The PDK used here is ASAP7 with modified .lib files: the timing, capacitance and power values were changed, while the .lef, .gds and wire RC files are unchanged. All results below are for the modified .lib, and differ from what the original PDK gives.

--- src/rtl/nn_mlp_seq_engine.sv ---
// Time-multiplexed 2-layer MLP: one shared signed MAC, weights streamed from a synchronous ROM.
// Vector in (LOAD) -> ReLU-clamped hidden layer (L1) -> linear clamped outputs (L2) -> STREAM.
module nn_mlp_seq_engine #(
  parameter int N_IN   = 36,
  parameter int N_HID  = 20,
  parameter int N_OUT  = 10,
  parameter int IN_W   = 9,
  parameter int W_W    = 8,
  parameter int HID_W  = 10,
  parameter int OUT_W  = 11,
  parameter int ACC_W  = 24,
  parameter int SHIFT1 = 7,
  parameter int SHIFT2 = 7,
  localparam int WA_W  = $clog2(N_HID * (N_IN + 1) + N_OUT * (N_HID + 1)),
  localparam int OI_W  = (N_OUT > 1) ? $clog2(N_OUT) : 1
) (
  input  logic             clk,
  input  logic             rst_n,
  input  logic             in_valid,
  output logic             in_ready,
  input  logic [IN_W-1:0]  in_data,
  output logic             w_en,
  output logic [WA_W-1:0]  w_addr,
  input  logic [W_W-1:0]   w_data,
  output logic             out_valid,
  input  logic             out_ready,
  output logic [OUT_W-1:0] out_data,
  output logic [OI_W-1:0]  out_idx,
  output logic             out_last,
  output logic             busy
);

  localparam int MAX_LEN = (N_IN > N_HID) ? N_IN : N_HID;
  localparam int PW      = $clog2(MAX_LEN + 2);
  localparam int MAX_NRN = (N_HID > N_OUT) ? N_HID : N_OUT;
  localparam int NW      = $clog2(MAX_NRN + 1);
  localparam int XI_W    = (N_IN > 1) ? $clog2(N_IN) : 1;
  localparam int HI_W    = (N_HID > 1) ? $clog2(N_HID) : 1;
  localparam int OP_W    = (IN_W > HID_W) ? IN_W : HID_W;
  localparam int PROD_W  = OP_W + W_W;
  localparam logic signed [ACC_W-1:0] HMAX = ACC_W'((1 << (HID_W - 1)) - 1);
  localparam logic signed [ACC_W-1:0] YMAX = ACC_W'((1 << (OUT_W - 1)) - 1);
  localparam logic signed [ACC_W-1:0] YMIN = ~YMAX;

  typedef enum logic [1:0] {StLoad, StL1, StL2, StStream} state_t;

  state_t                   r_state;
  logic [PW-1:0]            r_pos;   // element index in LOAD, cycle-within-neuron in L1/L2
  logic [NW-1:0]            r_nrn;
  logic signed [ACC_W-1:0]  r_acc;
  logic signed [IN_W-1:0]   r_x [N_IN];
  logic signed [HID_W-1:0]  r_h [N_HID];
  logic signed [OUT_W-1:0]  r_y [N_OUT];

  logic [XI_W-1:0]          w_xi;
  logic [HI_W-1:0]          w_hi;
  logic signed [OP_W-1:0]   w_op;
  logic signed [PROD_W-1:0] w_prod;
  logic signed [ACC_W-1:0]  w_sum;
  logic signed [ACC_W-1:0]  w_sh1;
  logic signed [ACC_W-1:0]  w_sh2;
  logic signed [HID_W-1:0]  w_hclamp;
  logic signed [OUT_W-1:0]  w_yclamp;
  logic [PW-1:0]            w_len;
  logic                     w_last_nrn;
  logic                     w_more;
  logic                     w_in_hs;
  logic                     w_l1_wr;
  logic                     w_l2_wr;

  always_comb begin
    // Data on w_data in cycle p belongs to the read issued in cycle p-1.
    w_xi   = XI_W'(r_pos - PW'(1));
    w_hi   = HI_W'(r_pos - PW'(1));
    w_op   = (r_state == StL2) ? OP_W'(r_h[w_hi]) : OP_W'(r_x[w_xi]);
    w_prod = PROD_W'(w_op) * PROD_W'($signed(w_data));
    w_sum  = r_acc + ACC_W'($signed(w_data));
    w_sh1  = w_sum >>> SHIFT1;
    w_sh2  = w_sum >>> SHIFT2;

    if (w_sh1[ACC_W-1])   w_hclamp = '0;
    else if (w_sh1 > HMAX) w_hclamp = HID_W'(HMAX);
    else                   w_hclamp = HID_W'(w_sh1);

    if (w_sh2 < YMIN)      w_yclamp = OUT_W'(YMIN);
    else if (w_sh2 > YMAX) w_yclamp = OUT_W'(YMAX);
    else                   w_yclamp = OUT_W'(w_sh2);

    w_len      = (r_state == StL2) ? PW'(N_HID) : PW'(N_IN);
    w_last_nrn = (r_state == StL2) ? (r_nrn == NW'(N_OUT - 1)) : (r_nrn == NW'(N_HID - 1));
    w_more     = !(w_last_nrn && (r_state == StL2));
    w_in_hs    = (r_state == StLoad) && in_valid && in_ready;
    w_l1_wr    = (r_state == StL1) && (r_pos == PW'(N_IN + 1));
    w_l2_wr    = (r_state == StL2) && (r_pos == PW'(N_HID + 1));
  end

  // Vector and activation buffers keep their contents across reset.
  always_ff @(posedge clk) begin
    if (w_in_hs) r_x[XI_W'(r_pos)] <= in_data;
    if (w_l1_wr) r_h[HI_W'(r_nrn)] <= w_hclamp;
    if (w_l2_wr) r_y[OI_W'(r_nrn)] <= w_yclamp;
  end

  always_ff @(posedge clk or negedge rst_n) begin
    if (!rst_n) begin
      r_state   <= StLoad;
      r_pos     <= '0;
      r_nrn     <= '0;
      r_acc     <= '0;
      in_ready  <= 1'b1;
      busy      <= 1'b0;
      w_en      <= 1'b0;
      w_addr    <= '0;
      out_valid <= 1'b0;
      out_data  <= '0;
      out_idx   <= '0;
      out_last  <= 1'b0;
    end else begin
      unique case (r_state)
        StLoad: begin
          if (in_valid && in_ready) begin
            if (r_pos == PW'(N_IN - 1)) begin
              r_pos    <= '0;
              r_nrn    <= '0;
              r_acc    <= '0;
              r_state  <= StL1;
              in_ready <= 1'b0;
              busy     <= 1'b1;
              w_en     <= 1'b1;
              w_addr   <= '0;
            end else begin
              r_pos <= r_pos + PW'(1);
            end
          end
        end
        StL1, StL2: begin
          // Weight addresses are contiguous across both layers, so w_addr only increments.
          if (r_pos == w_len + PW'(1)) begin
            r_acc <= '0;
            r_pos <= '0;
            if (w_last_nrn) begin
              r_nrn   <= '0;
              r_state <= (r_state == StL1) ? StL2 : StStream;
            end else begin
              r_nrn <= r_nrn + NW'(1);
            end
            w_en <= w_more;
            if (w_more) w_addr <= w_addr + WA_W'(1);
          end else begin
            if (r_pos != '0) r_acc <= r_acc + ACC_W'(w_prod);
            r_pos <= r_pos + PW'(1);
            if (r_pos == w_len) w_en <= 1'b0;
            else                w_addr <= w_addr + WA_W'(1);
          end
        end
        StStream: begin
          if (!out_valid) begin
            out_valid <= 1'b1;
            out_data  <= r_y[0];
            out_idx   <= '0;
            out_last  <= (N_OUT == 1);
          end else if (out_ready) begin
            if (out_last) begin
              out_valid <= 1'b0;
              out_last  <= 1'b0;
              out_idx   <= '0;
              out_data  <= '0;
              r_pos     <= '0;
              r_state   <= StLoad;
              in_ready  <= 1'b1;
              busy      <= 1'b0;
            end else begin
              out_idx  <= out_idx + OI_W'(1);
              out_data <= r_y[OI_W'(out_idx + OI_W'(1))];
              out_last <= ((out_idx + OI_W'(1)) == OI_W'(N_OUT - 1));
            end
          end
        end
        default: r_state <= StLoad;
      endcase
    end
  end

endmodule

--- config.mk ---
export PLATFORM = asap7
export DESIGN_NAME = nn_mlp_seq_engine
export DESIGN_NICKNAME = d
export VERILOG_FILES = /design/src/rtl/nn_mlp_seq_engine.sv
export SDC_FILE = /design/constraint.sdc
export NUM_CORES = 1
export LEC_CHECK = 0
export BUFFER_PORTS_ARGS = -buffer_cell BUFx2_ASAP7_75t_R
export CAP_MARGIN = 20
export CORE_MARGIN = 2
export CORE_UTILIZATION = 39
export CORNER = TC
export CTS_BUF_LIST = BUFx16f_ASAP7_75t_R
export DETAILED_ROUTE_END_ITERATION = 12
export MAX_ROUTING_LAYER = M5
export SYNTH_ARGS = -nofsm -noshare
export SYNTH_HDL_FRONTEND = slang
export SYNTH_SLANG_ARGS = --single-unit
export TC_NLDM_LIB_FILES = /design/modified/asap7sc7p5t_AO_RVT_TT_nldm_211120.lib /design/modified/asap7sc7p5t_INVBUF_RVT_TT_nldm_220122.lib /design/modified/asap7sc7p5t_OA_RVT_TT_nldm_211120.lib /design/modified/asap7sc7p5t_SIMPLE_RVT_TT_nldm_211120.lib /design/modified/asap7sc7p5t_SEQ_RVT_TT_nldm_220123.lib
--- constraint.sdc ---
# times in ps, capacitances in fF
create_clock -name clk -period 1000 [get_ports clk]
set_clock_uncertainty 20 [all_clocks]
set_input_delay 100 -clock clk [delete_from_list [all_inputs] [get_ports clk]]
set_output_delay 100 -clock clk [all_outputs]
set_load 1 [all_outputs]
--- asap7_excerpts/config.mk ---
# Excerpt of asap7/config.mk
# The design's config.mk overrides what is set with ?=.
export DONT_USE_CELLS          = *x1p*_ASAP7* *xp*_ASAP7*
export DONT_USE_CELLS          += SDF* ICG*
export IO_PLACER_H             ?= M4
export IO_PLACER_V             ?= M5
export PLACE_DENSITY ?= 0.60
export MIN_ROUTING_LAYER       ?= M2
export MIN_CLK_ROUTING_LAYER   ?= M4
export MAX_ROUTING_LAYER       ?= M7
--- asap7_excerpts/tech.lef ---
# Excerpt of asap7/lef/asap7_tech_1x_201209.lef
LAYER M1
  TYPE ROUTING ;
  DIRECTION VERTICAL ;
  PITCH 0.036 ;
  WIDTH 0.018 ;
END M1
LAYER M2
  TYPE ROUTING ;
  DIRECTION HORIZONTAL ;
  WIDTH 0.018 ;
  PITCH 0.045 0.036 ;
END M2
LAYER M3
  TYPE ROUTING ;
  DIRECTION VERTICAL ;
  PITCH 0.036 ;
  WIDTH 0.018 ;
END M3
LAYER M4
  TYPE ROUTING ;
  DIRECTION HORIZONTAL ;
  PITCH 0.048 ;
  WIDTH 0.024 ;
END M4
LAYER M5
  TYPE ROUTING ;
  DIRECTION VERTICAL ;
  PITCH 0.048 ;
  WIDTH 0.024 ;
END M5
LAYER M6
  TYPE ROUTING ;
  DIRECTION HORIZONTAL ;
  PITCH 0.064 ;
  WIDTH 0.032 ;
END M6
LAYER M7
  TYPE ROUTING ;
  DIRECTION VERTICAL ;
  PITCH 0.064 ;
  WIDTH 0.032 ;
  TYPE ROUTING ;
  DIRECTION VERTICAL ;
END M7
# Excerpt of asap7/lef/asap7sc7p5t_28_R_1x_220121a.lef
SITE asap7sc7p5t
  CLASS CORE ;
  SIZE 0.054 BY 0.270 ;
END asap7sc7p5t
--- asap7_excerpts/setRC.tcl ---
# Excerpt of asap7/setRC.tcl
# kohm/um and fF/um, for estimates until the routed wires are extracted.
set_layer_rc -layer M2 -resistance 4.62311E-02 -capacitance 1.84542E-01
set_layer_rc -layer M3 -resistance 3.63251E-02 -capacitance 1.53955E-01
set_layer_rc -layer M4 -resistance 2.03083E-02 -capacitance 1.89434E-01
set_layer_rc -layer M5 -resistance 1.93005E-02 -capacitance 1.71593E-01
set_layer_rc -layer M6 -resistance 1.18619E-02 -capacitance 1.76146E-01
set_layer_rc -layer M7 -resistance 1.25311E-02 -capacitance 1.47030E-01
set_wire_rc -signal -resistance 3.23151E-02 -capacitance 1.73323E-01
set_wire_rc -clock -resistance 5.13971E-02 -capacitance 1.44549E-01
--- asap7_excerpts/modified/cells.lib ---
/* modified .lib (not the original values) */
/* An excerpt, not the whole library; the values are the modified ones that the flow read. Cells:
   for some kinds of gate, the type with the most instances after synthesis. It also covers part of
   the worst setup path after synthesis. Some of that path's arcs have their delay table, with only
   the index points near the path's slews and loads. Of an arc's conditions, only those that set its
   delay on the path are kept. The other tables are samples, cut to their first index points. All
   files have the units and conditions of the first. Everything else is left out. */
/* /design/modified/asap7sc7p5t_AO_RVT_TT_nldm_211120.lib (modified) */
library (asap7sc7p5t_AO_RVT_TT_nldm_211120) {
  delay_model : table_lookup;
  capacitive_load_unit (1,ff);
  leakage_power_unit : "1pW";
  time_unit : "1ps";
  voltage_unit : "1V";
  input_threshold_pct_fall : 50;
  input_threshold_pct_rise : 50;
  nom_voltage : 0.7;
  output_threshold_pct_fall : 50;
  output_threshold_pct_rise : 50;
  slew_lower_threshold_pct_fall : 10;
  slew_lower_threshold_pct_rise : 10;
  slew_upper_threshold_pct_fall : 90;
  slew_upper_threshold_pct_rise : 90;
  lu_table_template (delay_template_7x7_x1) {
    variable_1 : input_net_transition;
    variable_2 : total_output_net_capacitance;
  }
  power_lut_template (power_template_7x7_x1) {
    variable_1 : input_transition_time;
    variable_2 : total_output_net_capacitance;
  }
  cell (AO21x1_ASAP7_75t_R) {
    area : 0.08748;
    leakage_power () {
      value : 211.119;
    }
    pin (Y) {
      direction : output;
      function : "(A1 * A2) + (B)";
      max_capacitance : 46.08;
      timing () {
        related_pin : "A2";
        timing_sense : positive_unate;
        timing_type : combinational;
        cell_fall (delay_template_7x7_x1) {
          index_1 ("5, 10, 20");
          index_2 ("0.72, 1.44");
          values ( \
            "19.2773, 22.3541", \
            "20.7273, 23.8078", \
            "23.8054, 26.8774" \
          );
        }
      }
      internal_power () {
        related_pin : "B";
        when : "(!A1 * !A2)";
        rise_power (power_template_7x7_x1) {
          index_1 ("5, 10, 20");
          index_2 ("0.72, 1.44");
          values ( \
            "0.0636754, 0.0662294", \
            "0.0610546, 0.0634643", \
            "0.0584867, 0.0605176" \
          );
        }
      }
    }
    pin (A1) {
      direction : input;
      capacitance : 0.517103;
    }
    pin (A2) {
      direction : input;
      capacitance : 0.530119;
    }
    pin (B) {
      direction : input;
      capacitance : 0.530785;
    }
  }
}
/* /design/modified/asap7sc7p5t_INVBUF_RVT_TT_nldm_220122.lib (modified) */
library (asap7sc7p5t_INVBUF_RVT_TT_nldm_211120) {
  lu_table_template (delay_template_7x7_x1) {
    variable_1 : input_net_transition;
    variable_2 : total_output_net_capacitance;
  }
  cell (BUFx2_ASAP7_75t_R) {
    area : 0.0729;
    leakage_power () {
      value : 162.347;
    }
    pin (Y) {
      direction : output;
      function : "A";
      max_capacitance : 92.16;
      timing () {
        related_pin : "A";
        timing_sense : positive_unate;
        timing_type : combinational;
        cell_rise (delay_template_7x7_x1) {
          index_1 ("10, 20, 40, 80, 160");
          index_2 ("2.88, 5.76, 11.52");
          values ( \
            "18.8898, 24.1238, 33.9051", \
            "21.6878, 26.8048, 36.5839", \
            "26.384, 31.5545, 41.3754", \
            "32.7148, 37.9228, 47.7964", \
            "41.1993, 46.4925, 56.3897" \
          );
        }
      }
    }
    pin (A) {
      direction : input;
      capacitance : 0.577021;
    }
  }
  cell (INVx1_ASAP7_75t_R) {
    area : 0.04374;
    leakage_power () {
      value : 57.8094;
    }
    pin (Y) {
      direction : output;
      function : "!A";
      max_capacitance : 46.08;
      timing () {
        related_pin : "A";
        timing_sense : negative_unate;
        timing_type : combinational;
        cell_rise (delay_template_7x7_x1) {
          index_1 ("5, 10, 20");
          index_2 ("0.72, 1.44");
          values ( \
            "5.38758, 7.67618", \
            "6.7855, 9.0604", \
            "9.0427, 11.9095" \
          );
        }
      }
    }
    pin (A) {
      direction : input;
      capacitance : 0.719116;
    }
  }
}
/* /design/modified/asap7sc7p5t_OA_RVT_TT_nldm_211120.lib (modified) */
library (asap7sc7p5t_OA_RVT_TT_nldm_211120) {
  lu_table_template (delay_template_7x7_x1) {
    variable_1 : input_net_transition;
    variable_2 : total_output_net_capacitance;
  }
  cell (OA211x2_ASAP7_75t_R) {
    area : 0.11664;
    leakage_power () {
      value : 231.331;
    }
    pin (Y) {
      direction : output;
      function : "(A1 * B * C) + (A2 * B * C)";
      max_capacitance : 92.16;
      timing () {
        related_pin : "B";
        timing_sense : positive_unate;
        timing_type : combinational;
        when : "(A1 * A2 * C)";
        cell_fall (delay_template_7x7_x1) {
          index_1 ("10, 20");
          index_2 ("1.44, 2.88, 5.76");
          values ( \
            "26.1531, 29.0235, 33.5605", \
            "28.4964, 31.3529, 35.9207" \
          );
        }
      }
    }
    pin (A1) {
      direction : input;
      capacitance : 0.575949;
    }
    pin (A2) {
      direction : input;
      capacitance : 0.609951;
    }
    pin (B) {
      direction : input;
      capacitance : 0.464698;
    }
    pin (C) {
      direction : input;
      capacitance : 0.477256;
    }
  }
}
/* /design/modified/asap7sc7p5t_SIMPLE_RVT_TT_nldm_211120.lib (modified) */
library (asap7sc7p5t_SIMPLE_RVT_TT_nldm_211120) {
  lu_table_template (delay_template_7x7_x1) {
    variable_1 : input_net_transition;
    variable_2 : total_output_net_capacitance;
  }
  power_lut_template (power_template_7x7_x1) {
    variable_1 : input_transition_time;
    variable_2 : total_output_net_capacitance;
  }
  cell (AND2x2_ASAP7_75t_R) {
    area : 0.08748;
    pin (Y) {
      direction : output;
      function : "(A * B)";
      max_capacitance : 92.16;
      timing () {
        related_pin : "B";
        timing_sense : positive_unate;
        timing_type : combinational;
        cell_fall (delay_template_7x7_x1) {
          index_1 ("5, 10, 20, 40");
          index_2 ("1.44, 2.88");
          values ( \
            "20.9084, 24.3123", \
            "22.7677, 26.1905", \
            "26.8098, 30.2103", \
            "33.9159, 37.4344" \
          );
        }
      }
    }
    pin (A) {
      direction : input;
      capacitance : 0.463993;
    }
    pin (B) {
      direction : input;
      capacitance : 0.505269;
    }
  }
  cell (AND3x1_ASAP7_75t_R) {
    area : 0.08748;
    leakage_power () {
      value : 238.801;
    }
    pin (Y) {
      direction : output;
      function : "(A * B * C)";
      max_capacitance : 46.08;
    }
    pin (A) {
      direction : input;
      capacitance : 0.566165;
    }
    pin (B) {
      direction : input;
      capacitance : 0.530894;
    }
    pin (C) {
      direction : input;
      capacitance : 0.530198;
    }
  }
  cell (FAx1_ASAP7_75t_R) {
    area : 0.20412;
    leakage_power () {
      value : 273.724;
    }
    pin (CON) {
      direction : output;
      function : "(!A * !B) + (!A * !CI) + (!B * !CI)";
      max_capacitance : 46.08;
    }
    pin (SN) {
      direction : output;
      function : "(A * B * !CI) + (A * !B * CI) + (!A * B * CI) + (!A * !B * !CI)";
      max_capacitance : 46.08;
      timing () {
        related_pin : "B";
        timing_sense : positive_unate;
        timing_type : combinational;
        when : "(A * !CI)";
        cell_rise (delay_template_7x7_x1) {
          index_1 ("20, 40");
          index_2 ("2.88, 5.76");
          values ( \
            "58.8657, 97.9301", \
            "63.5275, 102.566" \
          );
        }
      }
    }
    pin (A) {
      direction : input;
      capacitance : 2.53947;
    }
    pin (B) {
      direction : input;
      capacitance : 2.77543;
    }
    pin (CI) {
      direction : input;
      capacitance : 2.0773;
    }
  }
  cell (NAND2x1_ASAP7_75t_R) {
    area : 0.08748;
    leakage_power () {
      value : 108.57;
    }
    pin (Y) {
      direction : output;
      function : "(!A) + (!B)";
      max_capacitance : 46.08;
      timing () {
        related_pin : "B";
        timing_sense : negative_unate;
        timing_type : combinational;
        cell_fall (delay_template_7x7_x1) {
          index_1 ("40, 80, 160");
          index_2 ("0.72, 1.44, 2.88");
          values ( \
            "13.6779, 17.9132, 24.5571", \
            "16.94, 22.6712, 31.8216", \
            "20.4264, 28.2178, 40.7731" \
          );
        }
      }
    }
    pin (A) {
      direction : input;
      capacitance : 1.01989;
    }
    pin (B) {
      direction : input;
      capacitance : 1.02004;
    }
  }
  cell (NOR2x1_ASAP7_75t_R) {
    area : 0.08748;
    leakage_power () {
      value : 141.148;
    }
    pin (Y) {
      direction : output;
      function : "(!A * !B)";
      max_capacitance : 46.08;
      timing () {
        related_pin : "A";
        timing_sense : negative_unate;
        timing_type : combinational;
        cell_rise (delay_template_7x7_x1) {
          index_1 ("5, 10, 20");
          index_2 ("0.72, 1.44");
          values ( \
            "7.88173, 10.2644", \
            "9.15863, 11.5601", \
            "11.186, 13.8582" \
          );
        }
      }
      internal_power () {
        related_pin : "B";
        rise_power (power_template_7x7_x1) {
          index_1 ("5, 10, 20");
          index_2 ("0.72, 1.44");
          values ( \
            "0.202992, 0.20697", \
            "0.196556, 0.202678", \
            "0.192138, 0.1954" \
          );
        }
      }
    }
    pin (A) {
      direction : input;
      capacitance : 1.14155;
    }
    pin (B) {
      direction : input;
      capacitance : 1.15959;
    }
  }
  cell (OR3x1_ASAP7_75t_R) {
    area : 0.08748;
    leakage_power () {
      value : 175.84;
    }
    pin (Y) {
      direction : output;
      function : "(A) + (B) + (C)";
      max_capacitance : 46.08;
      timing () {
        related_pin : "C";
        timing_sense : positive_unate;
        timing_type : combinational;
        cell_fall (delay_template_7x7_x1) {
          index_1 ("5, 10");
          index_2 ("0.72, 1.44");
          values ( \
            "27.4014, 30.905", \
            "28.4925, 32.0174" \
          );
        }
      }
    }
    pin (A) {
      direction : input;
      capacitance : 0.544188;
    }
    pin (B) {
      direction : input;
      capacitance : 0.508817;
    }
    pin (C) {
      direction : input;
      capacitance : 0.50908;
    }
  }
  cell (TIEHIx1_ASAP7_75t_R) {
    area : 0.04374;
    leakage_power () {
      value : 1.42924;
    }
    pin (H) {
      direction : output;
      function : "1";
    }
  }
  cell (XNOR2x2_ASAP7_75t_R) {
    area : 0.16038;
    leakage_power () {
      value : 406.844;
    }
    pin (Y) {
      direction : output;
      function : "(A * B) + (!A * !B)";
      max_capacitance : 92.16;
    }
    pin (A) {
      direction : input;
      capacitance : 1.32281;
    }
    pin (B) {
      direction : input;
      capacitance : 1.27887;
    }
  }
  cell (XOR2x2_ASAP7_75t_R) {
    area : 0.16038;
    pin (Y) {
      direction : output;
      function : "(A * !B) + (!A * B)";
      max_capacitance : 92.16;
      timing () {
        related_pin : "A";
        timing_sense : positive_unate;
        timing_type : combinational;
        when : "!B";
        cell_fall (delay_template_7x7_x1) {
          index_1 ("10, 20");
          index_2 ("1.44, 2.88, 5.76");
          values ( \
            "23.4293, 26.5095, 31.5331", \
            "26.1485, 29.2193, 34.2439" \
          );
        }
      }
    }
    pin (A) {
      direction : input;
      capacitance : 1.25234;
    }
    pin (B) {
      direction : input;
      capacitance : 1.32196;
    }
  }
}
/* /design/modified/asap7sc7p5t_SEQ_RVT_TT_nldm_220123.lib (modified) */
library (asap7sc7p5t_SEQ_RVT_TT_nldm_220123) {
  lu_table_template (delay_template_7x7) {
    variable_1 : input_net_transition;
    variable_2 : total_output_net_capacitance;
  }
  power_lut_template (passive_power_template_7x1) {
    variable_1 : input_transition_time;
  }
  cell (DFFASRHQNx1_ASAP7_75t_R) {
    area : 0.37908;
    pin (QN) {
      direction : output;
      function : "IQN";
      max_capacitance : 46.08;
      timing () {
        related_pin : "CLK";
        timing_sense : non_unate;
        timing_type : rising_edge;
        cell_rise (delay_template_7x7) {
          index_1 ("5, 10, 20");
          index_2 ("1.44, 2.88, 5.76");
          values ( \
            "67.7671, 78.0019, 94.9304", \
            "69.8347, 80.0765, 97.0061", \
            "73.882, 84.1127, 101.036" \
          );
        }
      }
    }
    pin (CLK) {
      direction : input;
      capacitance : 0.573995;
    }
    pin (D) {
      direction : input;
      capacitance : 0.696482;
    }
    pin (RESETN) {
      direction : input;
      capacitance : 0.91734;
    }
    pin (SETN) {
      direction : input;
      capacitance : 1.33852;
    }
    ff (IQN,IQNN) {
      clear : "!SETN";
      clocked_on : "CLK";
      next_state : "!D";
      preset : "!RESETN";
    }
  }
  cell (DFFHQNx1_ASAP7_75t_R) {
    area : 0.2916;
    leakage_power () {
      value : 383.661;
    }
    pin (QN) {
      direction : output;
      function : "IQN";
      max_capacitance : 46.08;
    }
    pin (CLK) {
      direction : input;
      capacitance : 0.588673;
      internal_power () {
        when : "(!D * !QN)";
        fall_power (passive_power_template_7x1) {
          index_1 ("5, 10, 20");
          values ( \
            "0.361517, 0.359355, 0.355639" \
          );
        }
      }
    }
    pin (D) {
      direction : input;
      capacitance : 0.692939;
    }
    ff (IQN,IQNN) {
      clocked_on : "CLK";
      next_state : "!D";
    }
  }
}
# results with the modified .lib
; ---- The excerpt's cells in the synthesized netlist
[synth_cells_by_type]
columns = lib_cell, count, total_area_um2
row1 = AO21x1, 727, 63.598
row2 = NOR2x1, 655, 57.299
row3 = DFFHQNx1, 614, 179.042
row4 = INVx1, 354, 15.484
row5 = BUFx2, 342, 24.932
row6 = NAND2x1, 301, 26.331
row7 = OA211x2, 223, 26.011
row8 = AND3x1, 165, 14.434
row9 = AND2x2, 154, 13.472
row10 = OR3x1, 148, 12.947
row11 = XNOR2x2, 102, 16.359
row12 = FAx1, 78, 15.921
row13 = DFFASRHQNx1, 67, 25.398
row14 = XOR2x2, 29, 4.651
row15 = TIEHIx1, 1, 0.044
row16 = types not in the excerpt (37), 455, 57.635
row17 = all cells, 4415, 553.559

; ---- Slew, load and delay along the worst setup path after synthesis
; Ideal clock, no wire load.
[synth_path_start]
path_kind = register -> register
launch_clock_arrival_ps = 0.0
[synth_path_arcs]
columns = lib_cell, arc, edge_in_out, in_slew_ps, load_fF, cell_delay_ps, t_out_ps
row1 = DFFASRHQNx1, CLK -> QN, rise -> rise, 0.0, 2.36, 72.3, 72.3
row2 = BUFx2, A -> Y, rise -> rise, 41.6, 6.05, 32.3, 104.6
row3 = BUFx3, A -> Y, rise -> rise, 26.1, 6.09, 24.7, 129.2
row4 = BUFx2, A -> Y, rise -> rise, 18.9, 9.04, 32.1, 161.3
row5 = BUFx3, A -> Y, rise -> rise, 36.6, 6.88, 28.0, 189.3
row6 = BUFx2, A -> Y, rise -> rise, 21.0, 6.41, 28.1, 217.5
row7 = BUFx2, A -> Y, rise -> rise, 27.0, 6.44, 29.6, 247.1
row8 = BUFx2, A -> Y, rise -> rise, 27.2, 9.75, 35.3, 282.4
row9 = BUFx2, A -> Y, rise -> rise, 39.3, 10.19, 38.9, 321.3
row10 = NAND2x1, B -> Y, rise -> fall, 41.0, 0.46, 12.2, 333.5
row11 = OA211x2, B -> Y, fall -> fall, 14.0, 0.51, 25.2, 358.8
row12 = OR3x1, C -> Y, fall -> fall, 8.8, 0.52, 27.2, 386.0
row13 = (+10 left out), n/a, n/a, n/a, n/a, n/a, n/a
row14 = FAx1, B -> SN, rise -> rise, 23.0, 3.31, 65.4, 749.0
row15 = XNOR2x2, B -> Y, rise -> fall, 77.3, 2.41, 42.4, 791.4
row16 = XOR2x2, A -> Y, fall -> fall, 13.6, 2.81, 27.3, 818.7
row17 = AND2x2, B -> Y, fall -> fall, 14.0, 1.54, 24.6, 843.3
row18 = AO21x1, A1 -> Y, fall -> fall, 11.4, 0.53, 21.2, 864.6
row19 = AO21x1, A2 -> Y, fall -> fall, 8.9, 0.51, 19.5, 884.1
row20 = AND2x2, B -> Y, fall -> fall, 8.7, 1.29, 21.9, 906.0
row21 = AO211x2, B -> Y, fall -> fall, 10.5, 1.53, 25.8, 931.8
row22 = NAND2x1, B -> Y, fall -> rise, 11.2, 1.80, 16.0, 947.7
row23 = AO21x1, A1 -> Y, rise -> rise, 25.2, 1.32, 24.1, 971.8
row24 = XNOR2x2, A -> Y, rise -> fall, 16.5, 1.31, 31.6, 1003.4
row25 = OAI22x1, B2 -> Y, fall -> rise, 9.8, 0.70, 9.6, 1012.9
[synth_path_end]
arrival_ps = 1012.9
required_ps = 947.9
slack_ps = -65.1

# results with the modified .lib
==> impl_metrics.toml <==
[cells_and_area]
final_common_cell = "AO21x1"
layout_common_cells = "AO21x1, NOR2x1, DFFHQNx1"
area_delta_synth_final_pct = 3.69
n_antenna_cell = 0
final_cells = 4694
fin_nets = 4417
drive_above_1_share_pct = 22.7
finalInstanceArea_sq_um = 574
nFillCells = 6797

[clock_network]
cts-root-buf = "BUFx16f"
cts_tree = "done"
cts_sinks = 681
worstSkewPairLatency_ps = 78
clk_pin_slew_worst_paths_ps = 17
cts_buffers = 40
h-tree-depth = 2
ctsHoldBuffers = 0
cts_buffer_depth = 3

[routing]
wire_per_inst_microns = 2.68
num_vias = 37200
wl_mm = 12.6
antenna_left = 0
drtIter0Drc = 854
first_pass_iters = 4
vias_per_cell = 7.92
drc_errors = 0

[setup_path]
cp-end-kind = "flip-flop"
criticalPathCategory = "flip-flop to flip-flop"
cp-start-kind = "flip-flop"
path_common_cell = "AO21x1"
slowest_stage = "DFFASRHQNx1"
cp_max_fo = 101
r2r_end = "r_acc[23]"
rrSetupSlack_ps = 0.01
path_buf_inv = 4
arrival_ps = 1022
reg2reg_from = "r_pos[1]"
r2r_cells = 27
cp_slowest_stage_delay_ps = 86
cpLargestDelayFamily = "simple AND/OR/NAND/NOR gates"
cp.required_ps = 1022

[synthesis]
postSynthCellCount = 4415
yosys.cell_types.count = 52
synth_top_area_share_pct = 32.3
yosysWarningCount = 1
synth_flop_cell = "DFFHQNx1"
synthArstFlopShare_pct = 9.84
synth.avg_cell_area_sq_um = 0.125
syn-cell-area_sq_um = 554
yosysSeqAreaShare_pct = 36.9
yosys-top-cells-area = "DFFHQNx1, AO21x1, NOR2x1, NAND2x1, OA211x2"
synth_largest_area_cell = "DFFHQNx1"
synth-seq-cells = 681

[power_and_ir_drop]
clkPwrFrac_pct = 19.6
p_per_area_nw_per_um2 = 5720
p_sw_share_pct = 45.5
p_leak_nw = 918
power_frac_comb_pct = 62.2
p_sw_mw = 1.49
p_seq_share_pct = 18.2
p_int_mw = 1.79
power.total_mw = 3.28
irDropWorstVdd_uv = 9510

[grt]
track_usage_pct = 10.7
grt.overflow.total = 0
grt_pass1_wl_mm = 18.6
m4_usage_pct = 1.35
grt.m3_usage_pct = 16.7
first_global_vias = 32100
gr-usage-m2_pct = 20.9
grt_busiest_layer = "M2"
grt_max_degree = 102

[placement]
dpl.hpwl_mm = 8.47
gp_congestion = 0.614
io_buffers = 50
place_inst = 4573
place_area_sq_um = 549

[timing]
hold_violations = 0
fin_crit_sh_pct = 100
min_period_ps = 1000
setup_viol = 0
hold_ws_ps = 10.2
worst_pin_slew_ps = 256
slew_headroom_pct = 20.1
rsz0062_at_grt = "yes"
max_freq_mhz = 1000
final-max-slew-violation-count = 0

[floorplanning]
dieWidth_microns = 41.7
start_util_pct = 39.5
pin_count = 51
core_area_sq_um = 1400
dieArea_sq_um = 1740
placementRows = 138
die_y_microns = 41.7

[status]
outcome = "finished, final reports clean"

[hold_path]
hp-class = "input port to async pin"

[flow_run]
drv_cap = 0
[worst max path at each step]
stage	from	endpoint	slack [ps]	cells past startpoint
6_report	r_pos[1]	r_acc[23]	0.01	27
5_1_grt	r_pos[1]	r_acc[23]	-9	31
4_1_cts	r_pos[0]	r_acc[22]	8	29
3_5_place_dp	r_pos[0]	r_acc[23]	-7	28
3_3_place_gp	r_pos[0]	r_acc[23]	-11	28
2_1_floorplan	r_pos[1]	r_acc[23]	0.5	33
[cells by family after synthesis]
logic type | after synthesis | synth area share (%)
compound gates | 1235 | 23.2
flops | 681 | 36.9
xor+xnor | 133 | 3.86
other cells | 1 | 0.00790
buf+inv | 729 | 8.01
simple gates | 1543 | 24.8
fa+ha+maj | 93 | 3.23
[sequential cells by signal, indices dropped and copies added, names as in the netlist]
name / count
r_h: 180
w_en: 1
in_ready: 1
out_last: 1
out_idx: 4
busy: 1
out_data: 11
out_valid: 1
r_y: 110
r_x: 324
w_addr: 10
r_acc: 24
r_nrn: 5
r_state: 2
r_pos: 6
[layout make-up]
type | count | area (sq um) | area share, %
Sequential cell | 681 | 204 | 35.6
Multi-Input combinational cell | 3004 | 307 | 53.5
Timing Repair Buffer | 167 | 17.4 | 3.04
Tie cell | 67 | 2.93 | 0.511
Tap cell | 346 | 10.1 | 1.76
Inverter | 357 | 15.7 | 2.73
Clock inverter | 30 | 3.00 | 0.523
Clock buffer | 42 | 13.5 | 2.35
[synthesized netlist by cell type, drive strengths merged, types with 36 or more instances]
master     count
AND2         165
AND3         166
AO21         746
BUF          372
DFFASRHQN     67
DFFHQN       614
FA            78
INV          357
NAND2        301
NOR2         655
OA21          68
OA211        223
OAI21         36
OR2           38
OR3          148
XNOR2        104
[metal layers]
layer	wire, microns	vias to the layer above
M1	-	14300
M2	5430	21200
M3	6130	1595
M4	857	119
M5	151	0
M6	0	0
M7	0	-
[repair_timing]
| action | 4_1_cts | 5_1_grt |
|---|---|---|
| setup buffers | 2 | 39 |
| gates cloned | 0 | 8 |
| setup endpoints to repair | 2 | 7 |
| pin swaps | 1 | 62 |
| resized for setup | 0 | 69 |
[stage by stage]
step,setup WS [ps],util [%],setup TNS [ps]
finish,0.00966,41.0,0
detailed placement,-7.40,39.2,-11.4
floorplan,0.450,-,0
global route,-9.02,41.0,-15.4
CTS,7.66,40.4,0
global placement,-10.6,39.2,-16.7
[power groups by stage]
stage          logic (mW)  registers (mW)  clock network, mW
3_3_place_gp         1.97           0.613                  0
5_1_grt              2.14           0.599              0.673
4_1_cts              1.99           0.598              0.649
3_5_place_dp         1.98           0.613                  0
6_report             2.04           0.597              0.643
2_1_floorplan        1.87           0.576                  0
Power figures use the tool's default switching activity.
